This design was run with a modified .lib file in place of the original IHP SG13G2 PDK's. Gate delays, capacitances and power were changed (see the excerpt below), so these are not the results of the original IHP SG13G2. The PDK's .lef, .gds and wire RC files are unchanged.

`config.mk`:
```
export PLATFORM = ihp-sg13g2
export DESIGN_NAME = mac_stop_mult
export DESIGN_NICKNAME = d
export VERILOG_FILES = /design/src/rtl/mac_stop_mult_pkg.sv /design/src/rtl/mac_stop_mult_addr_gen.sv /design/src/rtl/mac_stop_mult.sv
export SDC_FILE = /design/constraint.sdc
export NUM_CORES = 2
export LEC_CHECK = 0
export ABC_AREA = 1
export BUFFER_PORTS_ARGS = -buffer_cell sg13g2_buf_2
export CORE_MARGIN = 20
export CORE_UTILIZATION = 55
export DETAILED_ROUTE_END_ITERATION = 8
export LIB_FILES = /design/modified/sg13g2_stdcell_typ_1p20V_25C.lib
export PLACE_DENSITY = 0.71
export SYNTH_ARGS = -nofsm -noshare
export SYNTH_HDL_FRONTEND = slang
export SYNTH_SLANG_ARGS = --single-unit
```
`constraint.sdc`:
```
create_clock -name clk -period 5.15 [get_ports clk]
set_input_delay 0.2575 -clock clk [delete_from_list [all_inputs] [get_ports clk]]
set_output_delay 0.2575 -clock clk [all_outputs]
set_load 0.01 [all_outputs]
```
`src/rtl/mac_stop_mult_pkg.sv`:
```
// Shared definitions for the matrix-multiply sequencer/multiplier slice:
// default dimensions, derived widths and the sequencer state type.
package mac_stop_mult_pkg;

  // Counter/address width for a matrix dimension; never narrower than one bit
  function automatic int addr_w(input int dim);
    return (dim > 1) ? $clog2(dim) : 1;
  endfunction

  localparam int DEF_M = 4;
  localparam int DEF_K = 4;
  localparam int DEF_N = 4;
  localparam int DEF_W = 32;

  localparam int ROW_A_W = addr_w(DEF_M);
  localparam int COL_A_W = addr_w(DEF_K);
  localparam int ROW_B_W = addr_w(DEF_K);
  localparam int COL_B_W = addr_w(DEF_N);

  // Full-precision product, and the width a downstream accumulator needs
  // to sum K such products without overflow
  localparam int PRODUCT_W = 2 * DEF_W;
  localparam int RESULT_W  = 2 * DEF_W + $clog2(DEF_K);

  typedef enum logic [1:0] {
    IDLE = 2'd0,
    READ = 2'd1,
    MULT = 2'd2,
    DONE = 2'd3
  } state_e;

endpackage

```
`src/rtl/mac_stop_mult_addr_gen.sv`:
```
// Nested i/j/k counters for the matrix walk. k is innermost, then j, then i.
// The counters freeze once the final triple (M-1, N-1, K-1) is reached.
module mac_stop_mult_addr_gen
  import mac_stop_mult_pkg::*;
#(
  parameter int M = DEF_M,
  parameter int K = DEF_K,
  parameter int N = DEF_N
) (
  input  logic                 clk_i,
  input  logic                 reset_i,
  input  logic                 advance_i,
  output logic [addr_w(M)-1:0] i_o,
  output logic [addr_w(K)-1:0] k_o,
  output logic [addr_w(N)-1:0] j_o,
  output logic                 last_o
);

  localparam int IW = addr_w(M);
  localparam int KW = addr_w(K);
  localparam int JW = addr_w(N);

  logic [IW-1:0] i_q, i_d;
  logic [KW-1:0] k_q, k_d;
  logic [JW-1:0] j_q, j_d;
  logic          k_wrap;
  logic          j_wrap;

  assign k_wrap = (k_q == KW'(K - 1));
  assign j_wrap = (j_q == JW'(N - 1));
  assign last_o = k_wrap && j_wrap && (i_q == IW'(M - 1));

  assign i_o = i_q;
  assign k_o = k_q;
  assign j_o = j_q;

  // Next-count logic: k rolls into j, j rolls into i; nothing moves past the last triple
  always_comb begin
    i_d = i_q;
    j_d = j_q;
    k_d = k_q;
    if (advance_i && !last_o) begin
      if (k_wrap) begin
        k_d = '0;
        if (j_wrap) begin
          j_d = '0;
          i_d = i_q + 1'b1;
        end else begin
          j_d = j_q + 1'b1;
        end
      end else begin
        k_d = k_q + 1'b1;
      end
    end
  end

  // Counter registers with synchronous reset
  always_ff @(posedge clk_i) begin
    if (reset_i) begin
      i_q <= '0;
      j_q <= '0;
      k_q <= '0;
    end else begin
      i_q <= i_d;
      j_q <= j_d;
      k_q <= k_d;
    end
  end

endmodule

```
`src/rtl/mac_stop_mult.sv`:
```
// Sequencer and multiplier stage of a matrix-multiply MAC. Walks every (i,j,k)
// triple, reads A[i][k] and B[k][j] from external memories and registers their
// full-width product with a one-cycle valid pulse. do_mac low stalls the walk.
module mac_stop_mult
  import mac_stop_mult_pkg::*;
#(
  parameter int M                      = DEF_M,
  parameter int K                      = DEF_K,
  parameter int N                      = DEF_N,
  parameter int DATA_WIDTH_INIT_MATRIX = DEF_W
) (
  input  logic                                  clk,
  input  logic                                  resetn,
  input  logic                                  do_mac,
  input  logic [DATA_WIDTH_INIT_MATRIX-1:0]     data_in_a,
  input  logic [DATA_WIDTH_INIT_MATRIX-1:0]     data_in_b,
  output logic [addr_w(M)-1:0]                  row_addr_a,
  output logic [addr_w(K)-1:0]                  col_addr_a,
  output logic [addr_w(K)-1:0]                  row_addr_b,
  output logic [addr_w(N)-1:0]                  col_addr_b,
  output logic                                  matrix_a_re,
  output logic                                  matrix_b_re,
  output logic [2*DATA_WIDTH_INIT_MATRIX-1:0]   product_reg,
  output logic                                  mult_done_reg,
  output logic                                  mac_done,
  output logic [addr_w(M)-1:0]                  matrix_a_row_addr_counter_reg,
  output logic [addr_w(K)-1:0]                  matrix_a_col_addr_counter_reg,
  output logic [addr_w(K)-1:0]                  matrix_b_row_addr_counter_reg,
  output logic [addr_w(N)-1:0]                  matrix_b_col_addr_counter_reg
);

  localparam int PW = 2 * DATA_WIDTH_INIT_MATRIX;

  state_e                state_q, state_d;
  logic [PW-1:0]         product_q, product_d;
  logic                  mult_done_q, mult_done_d;
  logic                  read_en;
  logic                  advance;
  logic                  last_triple;
  logic [addr_w(M)-1:0]  i_cnt;
  logic [addr_w(K)-1:0]  k_cnt;
  logic [addr_w(N)-1:0]  j_cnt;

  mac_stop_mult_addr_gen #(
    .M (M),
    .K (K),
    .N (N)
  ) u_addr_gen (
    .clk_i     (clk),
    .reset_i   (resetn),
    .advance_i (advance),
    .i_o       (i_cnt),
    .k_o       (k_cnt),
    .j_o       (j_cnt),
    .last_o    (last_triple)
  );

  assign matrix_a_row_addr_counter_reg = i_cnt;
  assign matrix_a_col_addr_counter_reg = k_cnt;
  assign matrix_b_row_addr_counter_reg = k_cnt;
  assign matrix_b_col_addr_counter_reg = j_cnt;

  assign row_addr_a = i_cnt;
  assign col_addr_a = k_cnt;
  assign row_addr_b = k_cnt;
  assign col_addr_b = j_cnt;

  assign matrix_a_re   = read_en;
  assign matrix_b_re   = read_en;
  assign product_reg   = product_q;
  assign mult_done_reg = mult_done_q;
  assign mac_done      = (state_q == DONE);

  // Sequencer: operands returned during READ are sampled and multiplied at
  // READ's closing edge, so the product and its pulse are visible during MULT;
  // MULT then steps the counters. do_mac low freezes everything in place.
  always_comb begin
    state_d     = state_q;
    product_d   = product_q;
    mult_done_d = 1'b0;
    read_en     = 1'b0;
    advance     = 1'b0;
    case (state_q)
      IDLE: begin
        if (do_mac) begin
          state_d = READ;
        end
      end
      READ: begin
        if (do_mac) begin
          read_en     = 1'b1;
          product_d   = PW'(data_in_a) * PW'(data_in_b);
          mult_done_d = 1'b1;
          state_d     = MULT;
        end
      end
      MULT: begin
        if (do_mac) begin
          advance = 1'b1;
          state_d = last_triple ? DONE : READ;
        end
      end
      DONE: begin
        state_d = DONE;
      end
      default: begin
        state_d = IDLE;
      end
    endcase
  end

  // State, product and pulse registers with synchronous reset
  always_ff @(posedge clk) begin
    if (resetn) begin
      state_q     <= IDLE;
      product_q   <= '0;
      mult_done_q <= 1'b0;
    end else begin
      state_q     <= state_d;
      product_q   <= product_d;
      mult_done_q <= mult_done_d;
    end
  end

endmodule

```
`ihp-sg13g2_excerpts/config.mk`:
```
# Some lines of ihp-sg13g2/config.mk
# A value set with ?= is a default, which the design's own settings replace.
export DONT_USE_CELLS += \
sg13g2_lgcp_1 \
sg13g2_sighold \
sg13g2_slgcp_1 \
sg13g2_dfrbp_2
export IO_PLACER_V ?= Metal2
export IO_PLACER_H ?= Metal3
export MIN_ROUTING_LAYER    ?= Metal2
export MAX_ROUTING_LAYER    ?= Metal5
```
`ihp-sg13g2_excerpts/tech.lef`:
```
# Some lines of ihp-sg13g2/lef/sg13g2_tech.lef
LAYER Metal1
  TYPE ROUTING ;
  DIRECTION HORIZONTAL ;
  PITCH 0.42 ;
  WIDTH 0.16 ;
END Metal1
LAYER Metal2
  TYPE ROUTING ;
  DIRECTION VERTICAL ;
  PITCH 0.48 ;
  WIDTH 0.20 ;
END Metal2
LAYER Metal3
  TYPE ROUTING ;
  DIRECTION HORIZONTAL ;
  PITCH 0.42 ;
  WIDTH 0.20 ;
END Metal3
LAYER Metal4
  TYPE ROUTING ;
  DIRECTION VERTICAL ;
  PITCH 0.48 ;
  WIDTH 0.20 ;
END Metal4
LAYER Metal5
  TYPE ROUTING ;
  DIRECTION HORIZONTAL ;
  PITCH 0.42 ;
  WIDTH 0.20 ;
END Metal5
# Some lines of ihp-sg13g2/lef/sg13g2_stdcell.lef
SITE CoreSite
  CLASS CORE ;
  SIZE 0.48 BY 3.78 ;
END CoreSite
```
`ihp-sg13g2_excerpts/setRC.tcl`:
```
# Some lines of ihp-sg13g2/setRC.tcl
# kohm/um and pF/um, for estimates until the routed wires are extracted.
set_layer_rc -layer Metal2 -resistance 2.53519E-03 -capacitance 1.69121E-04
set_layer_rc -layer Metal3 -resistance 1.54329E-03 -capacitance 1.82832E-04
set_layer_rc -layer Metal4 -resistance 6.31424E-04 -capacitance 1.66454E-04
set_layer_rc -layer Metal5 -resistance 6.84051E-04 -capacitance 8.57431E-05
set_wire_rc -signal -resistance 2.07259E-03 -capacitance 1.73072E-04
set_wire_rc -clock -resistance 2.48603E-03 -capacitance 1.44812E-04
```
`ihp-sg13g2_excerpts/modified/cells.lib`:
```
/* modified .lib (not the original values) */
/* Excerpt of the modified library that the flow read. It holds, for a selection of cell families,
   the type with the most instances after synthesis. Some cells of the worst setup path after layout
   are included. Delay tables are given for some arcs of that path, cut to the rows and columns near
   its slews and loads. Of an arc's conditions, only those that set its delay on the path are kept.
   The other tables are samples, cut to their first index points. Everything else is left out. */
/* /design/modified/sg13g2_stdcell_typ_1p20V_25C.lib (modified) */
library (sg13g2_stdcell_typ_1p20V_25C) {
  delay_model : table_lookup;
  capacitive_load_unit (1,pf);
  leakage_power_unit : "1pW";
  time_unit : "1ns";
  voltage_unit : "1V";
  input_threshold_pct_fall : 50;
  input_threshold_pct_rise : 50;
  nom_voltage : 1.2;
  output_threshold_pct_fall : 50;
  output_threshold_pct_rise : 50;
  slew_lower_threshold_pct_fall : 20;
  slew_lower_threshold_pct_rise : 20;
  slew_upper_threshold_pct_fall : 80;
  slew_upper_threshold_pct_rise : 80;
  power_lut_template (POWER_7x7ds1) {
    variable_1 : input_transition_time;
    variable_2 : total_output_net_capacitance;
  }
  lu_table_template (TIMING_DELAY_7x7ds1) {
    variable_1 : input_net_transition;
    variable_2 : total_output_net_capacitance;
  }
  cell (sg13g2_a21oi_1) {
    area : 9.072;
    cell_leakage_power : 129.359;
    pin (Y) {
      direction : "output";
      function : "!((A1*A2)+B1)";
      timing () {
        related_pin : "A1";
        timing_sense : negative_unate;
        timing_type : combinational;
        cell_rise (TIMING_DELAY_7x7ds1) {
          index_1 ("0.0186, 0.0966");
          index_2 ("0.001, 0.0234");
          values ( \
            "0.0487866, 0.185851", \
            "0.0755537, 0.219608" \
          );
        }
      }
      internal_power () {
        related_pin : "B1";
        rise_power (POWER_7x7ds1) {
          index_1 ("0.0186, 0.0966, 0.174");
          index_2 ("0.001, 0.0234");
          values ( \
            "0.00189611, 0.00227442", \
            "0.00184585, 0.00206401", \
            "0.00197606, 0.00199928" \
          );
        }
      }
    }
    pin (A1) {
      direction : "input";
      capacitance : 0.00250155;
    }
    pin (A2) {
      direction : "input";
      capacitance : 0.00253108;
    }
    pin (B1) {
      direction : "input";
      capacitance : 0.00238898;
    }
  }
  cell (sg13g2_a21oi_2) {
    area : 14.5152;
    pin (Y) {
      direction : "output";
      function : "!((A1*A2)+B1)";
      timing () {
        related_pin : "A1";
        timing_sense : negative_unate;
        timing_type : combinational;
        cell_rise (TIMING_DELAY_7x7ds1) {
          index_1 ("0.0186, 0.0966");
          index_2 ("0.001, 0.0468");
          values ( \
            "0.0443968, 0.185661", \
            "0.0699898, 0.219329" \
          );
        }
      }
    }
    pin (A1) {
      direction : "input";
      capacitance : 0.00482482;
    }
    pin (A2) {
      direction : "input";
      capacitance : 0.00504663;
    }
    pin (B1) {
      direction : "input";
      capacitance : 0.00468129;
    }
  }
  cell (sg13g2_and2_1) {
    area : 9.072;
    cell_leakage_power : 126.601;
    pin (X) {
      direction : "output";
      function : "(A*B)";
      timing () {
        related_pin : "A";
        timing_sense : positive_unate;
        timing_type : combinational;
        cell_rise (TIMING_DELAY_7x7ds1) {
          index_1 ("0.0186, 0.0966, 0.174");
          index_2 ("0.001, 0.0234");
          values ( \
            "0.0875127, 0.178308", \
            "0.130003, 0.222083", \
            "0.157887, 0.251057" \
          );
        }
      }
    }
    pin (A) {
      direction : "input";
      capacitance : 0.0021866;
    }
    pin (B) {
      direction : "input";
      capacitance : 0.00218106;
    }
  }
  cell (sg13g2_buf_2) {
    area : 9.072;
    cell_leakage_power : 288.657;
    pin (X) {
      direction : "output";
      function : "A";
      timing () {
        related_pin : "A";
        timing_sense : positive_unate;
        timing_type : combinational;
        cell_rise (TIMING_DELAY_7x7ds1) {
          index_1 ("0.0186, 0.0966");
          index_2 ("0.001, 0.0468");
          values ( \
            "0.0930734, 0.209495", \
            "0.155224, 0.27344" \
          );
        }
      }
    }
    pin (A) {
      direction : "input";
      capacitance : 0.00285499;
    }
  }
  cell (sg13g2_dfrbpq_1) {
    area : 48.9888;
    cell_leakage_power : 428.833;
    pin (Q) {
      direction : "output";
      function : "IQ";
      timing () {
        related_pin : "CLK";
        timing_sense : non_unate;
        timing_type : rising_edge;
        cell_rise (TIMING_DELAY_7x7ds1) {
          index_1 ("0.0186, 0.0966, 0.174");
          index_2 ("0.001, 0.0234");
          values ( \
            "0.157875, 0.223772", \
            "0.195822, 0.262299", \
            "0.221748, 0.288102" \
          );
        }
      }
    }
    pin (CLK) {
      direction : "input";
      capacitance : 0.00301895;
    }
    pin (D) {
      direction : "input";
      capacitance : 0.00154739;
    }
    pin (RESET_B) {
      direction : "input";
      capacitance : 0.00554446;
    }
    ff (IQ,IQN) {
      clear : "RESET_B'";
      clocked_on : "CLK";
      next_state : "D";
    }
  }
  cell (sg13g2_inv_1) {
    area : 5.4432;
    cell_leakage_power : 90.7246;
    pin (Y) {
      direction : "output";
      function : "!(A)";
    }
    pin (A) {
      direction : "input";
      capacitance : 0.00212191;
    }
  }
  cell (sg13g2_inv_2) {
    area : 7.2576;
    pin (Y) {
      direction : "output";
      function : "!(A)";
      timing () {
        related_pin : "A";
        timing_sense : negative_unate;
        timing_type : combinational;
        cell_fall (TIMING_DELAY_7x7ds1) {
          index_1 ("0.0186, 0.0966");
          index_2 ("0.001, 0.0468");
          values ( \
            "0.0204173, 0.0845669", \
            "0.0403774, 0.138354" \
          );
        }
      }
    }
    pin (A) {
      direction : "input";
      capacitance : 0.00419941;
    }
  }
  cell (sg13g2_nand2_1) {
    area : 7.2576;
    cell_leakage_power : 139.742;
    pin (Y) {
      direction : "output";
      function : "!(A*B)";
      timing () {
        related_pin : "A";
        timing_sense : negative_unate;
        timing_type : combinational;
        cell_rise (TIMING_DELAY_7x7ds1) {
          index_1 ("0.0186, 0.0966");
          index_2 ("0.001, 0.0234, 0.039");
          values ( \
            "0.0356673, 0.136371, 0.204251", \
            "0.0686178, 0.203335, 0.273637" \
          );
        }
      }
    }
    pin (A) {
      direction : "input";
      capacitance : 0.00245304;
    }
    pin (B) {
      direction : "input";
      capacitance : 0.0025314;
    }
  }
  cell (sg13g2_nor2_1) {
    area : 7.2576;
    cell_leakage_power : 75.4604;
    pin (Y) {
      direction : "output";
      function : "!(A+B)";
      timing () {
        related_pin : "B";
        timing_sense : negative_unate;
        timing_type : combinational;
        cell_fall (TIMING_DELAY_7x7ds1) {
          index_1 ("0.0186, 0.0966, 0.174");
          index_2 ("0.001, 0.0234");
          values ( \
            "0.020403, 0.0685788", \
            "0.0401727, 0.111396", \
            "0.0507255, 0.143366" \
          );
        }
      }
      internal_power () {
        related_pin : "B";
        rise_power (POWER_7x7ds1) {
          index_1 ("0.0186, 0.0966, 0.174");
          index_2 ("0.001, 0.0234");
          values ( \
            "0.00165321, 0.00196243", \
            "0.00159147, 0.00177497", \
            "0.00170552, 0.0017586" \
          );
        }
      }
    }
    pin (A) {
      direction : "input";
      capacitance : 0.00273661;
    }
    pin (B) {
      direction : "input";
      capacitance : 0.00262715;
    }
  }
  cell (sg13g2_nor2_2) {
    area : 10.8864;
    pin (Y) {
      direction : "output";
      function : "!(A+B)";
      timing () {
        related_pin : "B";
        timing_sense : negative_unate;
        timing_type : combinational;
        cell_fall (TIMING_DELAY_7x7ds1) {
          index_1 ("0.0186, 0.0966");
          index_2 ("0.001, 0.0234");
          values ( \
            "0.0183741, 0.0442777", \
            "0.035929, 0.0809563" \
          );
        }
      }
    }
    pin (A) {
      direction : "input";
      capacitance : 0.00522299;
    }
    pin (B) {
      direction : "input";
      capacitance : 0.00504389;
    }
  }
  cell (sg13g2_o21ai_1) {
    area : 9.072;
    cell_leakage_power : 103.845;
    pin (Y) {
      direction : "output";
      function : "!((A1+A2)*B1)";
      timing () {
        related_pin : "A1";
        timing_sense : negative_unate;
        timing_type : combinational;
        cell_rise (TIMING_DELAY_7x7ds1) {
          index_1 ("0.0186, 0.0966, 0.174");
          index_2 ("0.001, 0.0234");
          values ( \
            "0.0815466, 0.272825", \
            "0.116325, 0.312359", \
            "0.138938, 0.346193" \
          );
        }
      }
    }
    pin (A1) {
      direction : "input";
      capacitance : 0.00249495;
    }
    pin (A2) {
      direction : "input";
      capacitance : 0.00247204;
    }
    pin (B1) {
      direction : "input";
      capacitance : 0.00237513;
    }
  }
  cell (sg13g2_or2_1) {
    area : 9.072;
    cell_leakage_power : 108.001;
    pin (X) {
      direction : "output";
      function : "(A+B)";
      timing () {
        related_pin : "A";
        timing_sense : positive_unate;
        timing_type : combinational;
        cell_rise (TIMING_DELAY_7x7ds1) {
          index_1 ("0.0186, 0.0966");
          index_2 ("0.001, 0.0234, 0.039");
          values ( \
            "0.0958234, 0.20798, 0.281816", \
            "0.159002, 0.272048, 0.345974" \
          );
        }
      }
    }
    pin (A) {
      direction : "input";
      capacitance : 0.001975;
    }
    pin (B) {
      direction : "input";
      capacitance : 0.0018377;
    }
  }
  cell (sg13g2_tiehi) {
    area : 7.2576;
    cell_leakage_power : 60.9694;
    pin (L_HI) {
      direction : "output";
      function : "1";
    }
  }
  cell (sg13g2_xnor2_1) {
    area : 14.5152;
    cell_leakage_power : 171.395;
    pin (Y) {
      direction : "output";
      function : "!(A^B)";
      internal_power () {
        related_pin : "B";
        rise_power (POWER_7x7ds1) {
          index_1 ("0.0186, 0.0966");
          index_2 ("0.001, 0.0234");
          values ( \
            "0.00612509, 0.00609963", \
            "0.00586545, 0.00598684" \
          );
        }
      }
    }
    pin (A) {
      direction : "input";
      capacitance : 0.00455365;
    }
    pin (B) {
      direction : "input";
      capacitance : 0.00412153;
    }
  }
  cell (sg13g2_xor2_1) {
    area : 14.5152;
    pin (X) {
      direction : "output";
      function : "(A^B)";
      timing () {
        related_pin : "A";
        timing_sense : positive_unate;
        timing_type : combinational;
        when : "!B";
        cell_rise (TIMING_DELAY_7x7ds1) {
          index_1 ("0.0966, 0.174");
          index_2 ("0.001, 0.0234");
          values ( \
            "0.100006, 0.222483", \
            "0.122923, 0.244818" \
          );
        }
      }
    }
    pin (A) {
      direction : "input";
      capacitance : 0.00465367;
    }
    pin (B) {
      direction : "input";
      capacitance : 0.00415984;
    }
  }
}
```
(results with the modified .lib)
# After elaboration in Yosys (flattened, before gate mapping)
# Index checks and enable logic that the tools add are counted.
# op_classes
addsub	3
order_cmp	0
n_reduce_logical	9
n_eq_ne	9
n_div	0
mux	10
bitwise	0
multipliers	1
shifts	0
# op_table
operator	n
multiplier 32 x 32 -> 64 bit	1
2-to-1 mux 2 bit	6
== test 2 bit, second input constant	5
case mux 2 bit (4 select lines)	1
adder 2 x 1 -> 2 bit, second input constant	3
!= test 2 bit, second input constant	3
AND reduction 3 bit	2
AND reduction 2 bit	2
logical AND 1 bit	3
2-to-1 mux 1 bit	3
== test 2 x 1 -> 1 bit, second input constant	1
logical NOT 2 bit	1
logical NOT 1 bit	1
# totals
ram_bits	0
register_bits	73
word_cells	38
memories	0
inputBits	67
latchBits	0
rom_bits	0

# Longest topological paths before layout
# logic_depth
word_depth	6
mapped_depth	68
depth_no_buf	65

# By module
# Synthesis repeated with hierarchy kept, for this count alone.
# hier_totals
hier_cells	6485
hier_area_um2	70714.0
# by_module_without_submodules
module	instances	cells_each	seq_area_each_um2	area_each_um2
mac_stop_mult	1	6450	3282.2	70146.1
mac_stop_mult_addr_gen	1	35	293.9	567.9

# Worst setup path before layout
# OpenSTA, ideal clock, no wires.
# synth_timing
kind	input port to flip-flop
start	input port data_in_b[4]
end	register product_q[56], in the netlist product_reg[56]
path_stages	57
path_slack_ns	0.694
arrival_ns	4.337
n_path_buf	4
required_ns	5.031
path_cell_list	inv_4 > buf_16 > buf_16 > nor2_2 > xnor2_1 > xnor2_1 > xnor2_1 > xor2_1 > xnor2_1 > xor2_1 > xor2_1 > xor2_1 > xnor2_1 > xnor2_1 > xor2_1 > xor2_1 > xnor2_1 > inv_1 > [... 21 more ...] > nor2b_2 > nor2b_2 > nor2b_2 > nor2b_2 > nor2b_2 > nor2b_2 > nor2b_2 > nor2b_2 > nor2b_2 > nor2b_2 > nor2b_2 > nor2_2 > nor2_2 > inv_2 > a21oi_2 > xor2_1 > nor2_1 > nor2_2
# synth_between
elab_chain_len	1
# synth_rtl
element	line	text
start, declared	mac_stop_mult.sv:16	input logic [DATA_WIDTH_INIT_MATRIX-1:0] data_in_b,
multiplier 32 x 32 -> 64 bit	mac_stop_mult.sv:92	product_d = PW'(data_in_a) * PW'(data_in_b);
end signal, assigned	mac_stop_mult.sv:120	product_q <= product_d;
end, declared	mac_stop_mult.sv:35	logic [PW-1:0] product_q, product_d;
# Every way passes these cells.
# A chain may end at the register's enable or synchronous reset.

# Worst setup path in the final report
# layout_timing
start	input port data_in_b[12]
end	register product_q[56], in the netlist product_reg[56]
# Same word-level chain as after synthesis.

# Use of the excerpt's cells after synthesis
# synth_cells_by_type
lib_cell	n	total_area_um2
xnor2_1	1532	22237.3
nor2_1	1282	9304.2
a21oi_1	837	7593.3
xor2_1	489	7097.9
inv_1	443	2411.3
buf_2	75	680.4
o21ai_1	74	671.3
dfrbpq_1	73	3576.2
nor2_2	71	772.9
and2_1	59	535.2
nand2_1	59	428.2
inv_2	15	108.9
a21oi_2	13	188.7
or2_1	2	18.1
tiehi	1	7.3
types not in the excerpt (23)	1435	15226.0
total	6460	70857.3

# Slew, load and delay along the final worst setup path
# Loads are pin plus wire capacitance. Wire resistance can move a delay away from a plain table lookup.
# layout_launch
kind	input port to flip-flop
port_arrival_ns	0.2575
# layout_arcs
lib_cell	pins	edge_in_out	input_wire_delay_ns	input_slew_ns	fanout	load_cap_pF	arc_delay_ns	t_out_ns
buf_2	A->X	rise->rise	0.0001	0.0002	2	0.0293	0.1495	0.4071
inv_4	A->Y	rise->fall	0.0011	0.1136	7	0.0467	0.0925	0.5007
buf_2	A->X	fall->fall	0.0012	0.0705	8	0.0518	0.2531	0.7549
nor2_1	A->Y	fall->rise	0.0025	0.1471	2	0.0083	0.1135	0.8710
xnor2_1	B->Y	rise->rise	0.0000	0.0884	2	0.0080	0.1087	0.9798
xnor2_1	B->Y	rise->rise	0.0000	0.0959	2	0.0099	0.1207	1.1005
xnor2_1	A->Y	rise->fall	0.0001	0.1063	2	0.0087	0.1065	1.2070
a21oi_1	A1->Y	fall->rise	0.0001	0.0684	2	0.0119	0.1345	1.3416
xnor2_1	B->Y	rise->rise	0.0002	0.1274	2	0.0093	0.1260	1.4677
xor2_1	A->X	rise->rise	0.0001	0.1064	2	0.0106	0.1555	1.6233
xnor2_1	B->Y	rise->rise	0.0000	0.1063	2	0.0113	0.1316	1.7550
xor2_1	A->X	rise->rise	0.0001	0.1169	2	0.0122	0.1673	1.9224
[... 32 more ...]	-	-	-	-	-	-	-	-
nor2b_2	A->Y	fall->rise	0.0000	0.0244	2	0.0096	0.0539	4.3752
nor2b_2	A->Y	rise->fall	0.0001	0.0526	1	0.0053	0.0324	4.4076
nor2b_2	A->Y	fall->rise	0.0000	0.0246	2	0.0093	0.0532	4.4609
nor2b_2	A->Y	rise->fall	0.0001	0.0517	1	0.0057	0.0327	4.4937
nor2b_2	A->Y	fall->rise	0.0000	0.0251	4	0.0192	0.0807	4.5744
nor2_2	B->Y	rise->fall	0.0002	0.0874	1	0.0055	0.0424	4.6170
nor2_2	B->Y	fall->rise	0.0000	0.0270	2	0.0113	0.0606	4.6777
inv_2	A->Y	rise->fall	0.0000	0.0601	1	0.0059	0.0399	4.7176
a21oi_2	A1->Y	fall->rise	0.0001	0.0259	1	0.0068	0.0649	4.7825
xor2_1	B->X	rise->rise	0.0001	0.0653	1	0.0054	0.1094	4.8920
nor2_1	B->Y	rise->fall	0.0001	0.0721	1	0.0077	0.0530	4.9450
nor2_2	B->Y	fall->rise	0.0001	0.0897	1	0.0026	0.0517	4.9968
# layout_capture
arrival_ns	4.9968
required_ns	5.4311
path_slack_ns	0.4343

(results with the modified .lib)
==> results by group <==
Outcome
  – Status: complete, but fails checks
  – Failing checks: max-fanout violations

Die
  – Die ar.: 0.159 sq mm
  – Well tap count: 0
  – Die Y: 399 um
  – Core Area: 0.127 sq mm
  – DIE WIDTH: 399 um
  – Num rows: 94
  – Starting density of the core: 0.556
  – # IOs: 151

Yosys
  – Synth top area cells: xnor2_1 (31%), nor2_1 (13%), nor2b_1 (12%), a21oi_1 (11%), xor2_1 (10%)
  – XOR/XNOR Fraction of Synth Area: 0.414
  – Post-synthesis sequential area ratio: 0.0505
  – Ys Warns: 1
  – Syn_area_per_cell: 11.0 sq um
  – Distinct cells, synth: 38
  – Yosys reg bits: 73
  – Complex-gate fraction of the synthesized area: 0.142
  – Post-synthesis cell count: 6460
  – Simple-gate share of the synthesized area: 0.303
  – Multiplexer share of the synthesized area: 0
  – Synth top area share: 0.314
  – Largest area contributor in the netlist: xnor2_1
  – Synth Cell Area: 0.0709 sq mm
  – Main flop type after synthesis: dfrbpq_1
  – Combinational family with the most area after synthesis: XOR/XNOR gates

Global routing
  – Congestion Overflow GR: 0
  – Largest net degree at the start of global routing: 17
  – Vias in the first global route: 38100
  – Initial antenna violation count: 0
  – Global Route Usage Sum: 0.122
  – First-pass GRT wire length: 240 mm

Critical path
  – CP startpoint: data_in_b[12]
  – Slowest-stage cell, CP: buf_2
  – Crit path top cell by count: nor2b_2
  – CP Class: primary input to flip-flop
  – Buf/Inv on CP: 5
  – CP Data Required Time: 5430 ps
  – Critical Path Max Stage Delay: 250 ps
  – CP top delay family: simple AND/OR/NAND/NOR gates
  – CP startpoint kind: primary input
  – Maximum fanout along the worst path: 8
  – Reg2Reg Launch Point: state_q[0]
  – Critical Path Sink Type: flip-flop
  – CP Data Arrival Time: 5000 ps

STA
  – Max Slew Vio Count: 0
  – Worst-Margin Slew: 499 ps
  – Final Cycle Share: 0.916
  – Max Clk Rate: 212 MHz
  – Final Setup Violations: 0
  – Final hold viol count: 0
  – Max-fanout violation count: 1
  – Slew headroom: 0.801
  – Smallest hold slack: 124 ps
  – Clock period minus worst slack: 4720 ps
  – Clock Skew: 10.1 ps

Placed design
  – Placed cell area: 0.0742 sq mm
  – RD Place Congestion: 0.512
  – Hpwl dp: 135 mm
  – Placed Cells: 6922
  – Buffers on Ports: 150

Clock network
  – CTS Root Cell: buf_16
  – Inserted Clock Buffers: 17
  – CTS tree: built
  – CTS Hold Bufs: 0
  – Clk pin slew, worst setup/hold paths: 50 ps
  – Clock sink count: 73
  – H-tree Lvls: 4
  – CTS Buffer Depth: 2
  – Worst skew pair latency: 410 ps

Detailed routing
  – Wl on Metal2: 76.3 mm
  – Initial drt markers: 1636
  – Number of vias in the routed layout: 38700
  – Routed len/inst: 21.9 um
  – # DRC: 0
  – Pre-antenna DRT Iters: 5
  – Final ANT Viol Nets: 0
  – Routed WL: 152 mm
  – DR WL Metal3: 69.0 mm
  – Vias per cell: 5.57
  – Routed length on Metal4: 6.73 mm

Cells and area
  – Antenna Cells: 0
  – Finished Layout Cells: 6952
  – Design area: 0.0752 sq mm
  – Area grow syn2layout: 6.13%
  – Fill cells: 7596
  – Layout cell share with drive strength beyond 1: 0.0790
  – Max reg flops: 64
  – Post-layout net count: 7014

Min path
  – HP Start: do_mac
  – Hold Path Class: primary input to flip-flop

Flow run
  – Maxcap violations: 0
-- metal layers --
layer   vias up  GRT usage  share of wire
Metal1    21000          -              -
Metal3      895      0.205           0.45
Metal4        4    0.00382          0.044
Metal2    16900      0.288           0.50
Metal5        -          0        0.00052
-- path summary, 6_finish.rpt --
| path | end | slack (ps) | depth (start not counted) |
|---|---|---|---|
| max | product_reg[56] | 430 | 56 |
| min | state_q[0] | 120 | 3 |
| max reg2reg | product_reg[34] | 2420 | 10 |
| min reg2reg | product_reg[9] | 320 | 1 |
-- worst reg2reg max path: stages (launching register included) --
cell      delay [ps]
dfrbpq_1         200
nand2_1          130
nor2_2           170
buf_1            330
buf_1            310
buf_1            290
buf_1            310
buf_1            310
buf_1            320
o21ai_1          130
a21oi_1           90
-- layout make-up --
type                            count  area (sq um)  share of cell area
Sequential cell                    73          3580              0.0476
Multi-Input combinational cell   5660         60900               0.810
Timing Repair Buffer              642          6420              0.0854
Inverter                          480          2890              0.0384
Tie cell                           73           530             0.00705
Clock buffer                       24           835              0.0111
-- stage by stage --
step                       util  setup TNS [ps]  setup slack (ps)
after CTS                 0.589               0               264
after global placement    0.583               0              4.98
after floorplan               -               0               694
after global routing      0.590           -17.7             -17.7
final                     0.590               0               434
after detailed placement  0.583            -610              -164
-- cell usage in the layout (no fill, tap or decap), types with 73 or more instances in the layout --
cell and count:
a21oi_1 833, inv_1 443, dfrbpq_1 73, nor2_1 1282, o21ai_1 74, xor2_1 489, buf_2 228, a21o_1 111
nor2b_1 952, tiehi 73, buf_8 76, buf_1 328, xnor2_1 1532
-- synth_stat cells, types with 6 or more instances --
cell type / n
inv_8: 11
and2_1: 59
nand2_1: 59
buf_4: 50
xor2_1: 489
buf_2: 75
nor2_2: 71
a221oi_1: 6
xnor2_1: 1532
nand2b_1: 15
nand2_2: 6
buf_8: 28
o21ai_1: 74
nand2b_2: 11
inv_2: 15
a21oi_1: 837
a21o_1: 111
nor3_1: 52
dfrbpq_1: 73
nor2b_1: 953
a22oi_1: 13
buf_1: 74
nor2b_2: 61
nor2_1: 1282
inv_1: 443
buf_16: 19
inv_4: 9
a21oi_2: 13
-- timing repair --
| item | 4_1_cts | 5_1_grt |
|---|---|---|
| endpoints found under the setup margin | 0 | 11 |
| setup buffers | 0 | 6 |
| resized for setup | 0 | 21 |
-- kinds of logic after synthesis --
group                     count (synthesis)
other                                     1
and+or+nand+nor                        2585
xor gates and xnor gates               2021
buffers and inverters                   726
AOI/OAI and AO/OA                      1054
DFF                                      73
Power is left out: the tool's default activity adds up to more than one toggle a clock period on the data nets, which glitch-free logic cannot reach.
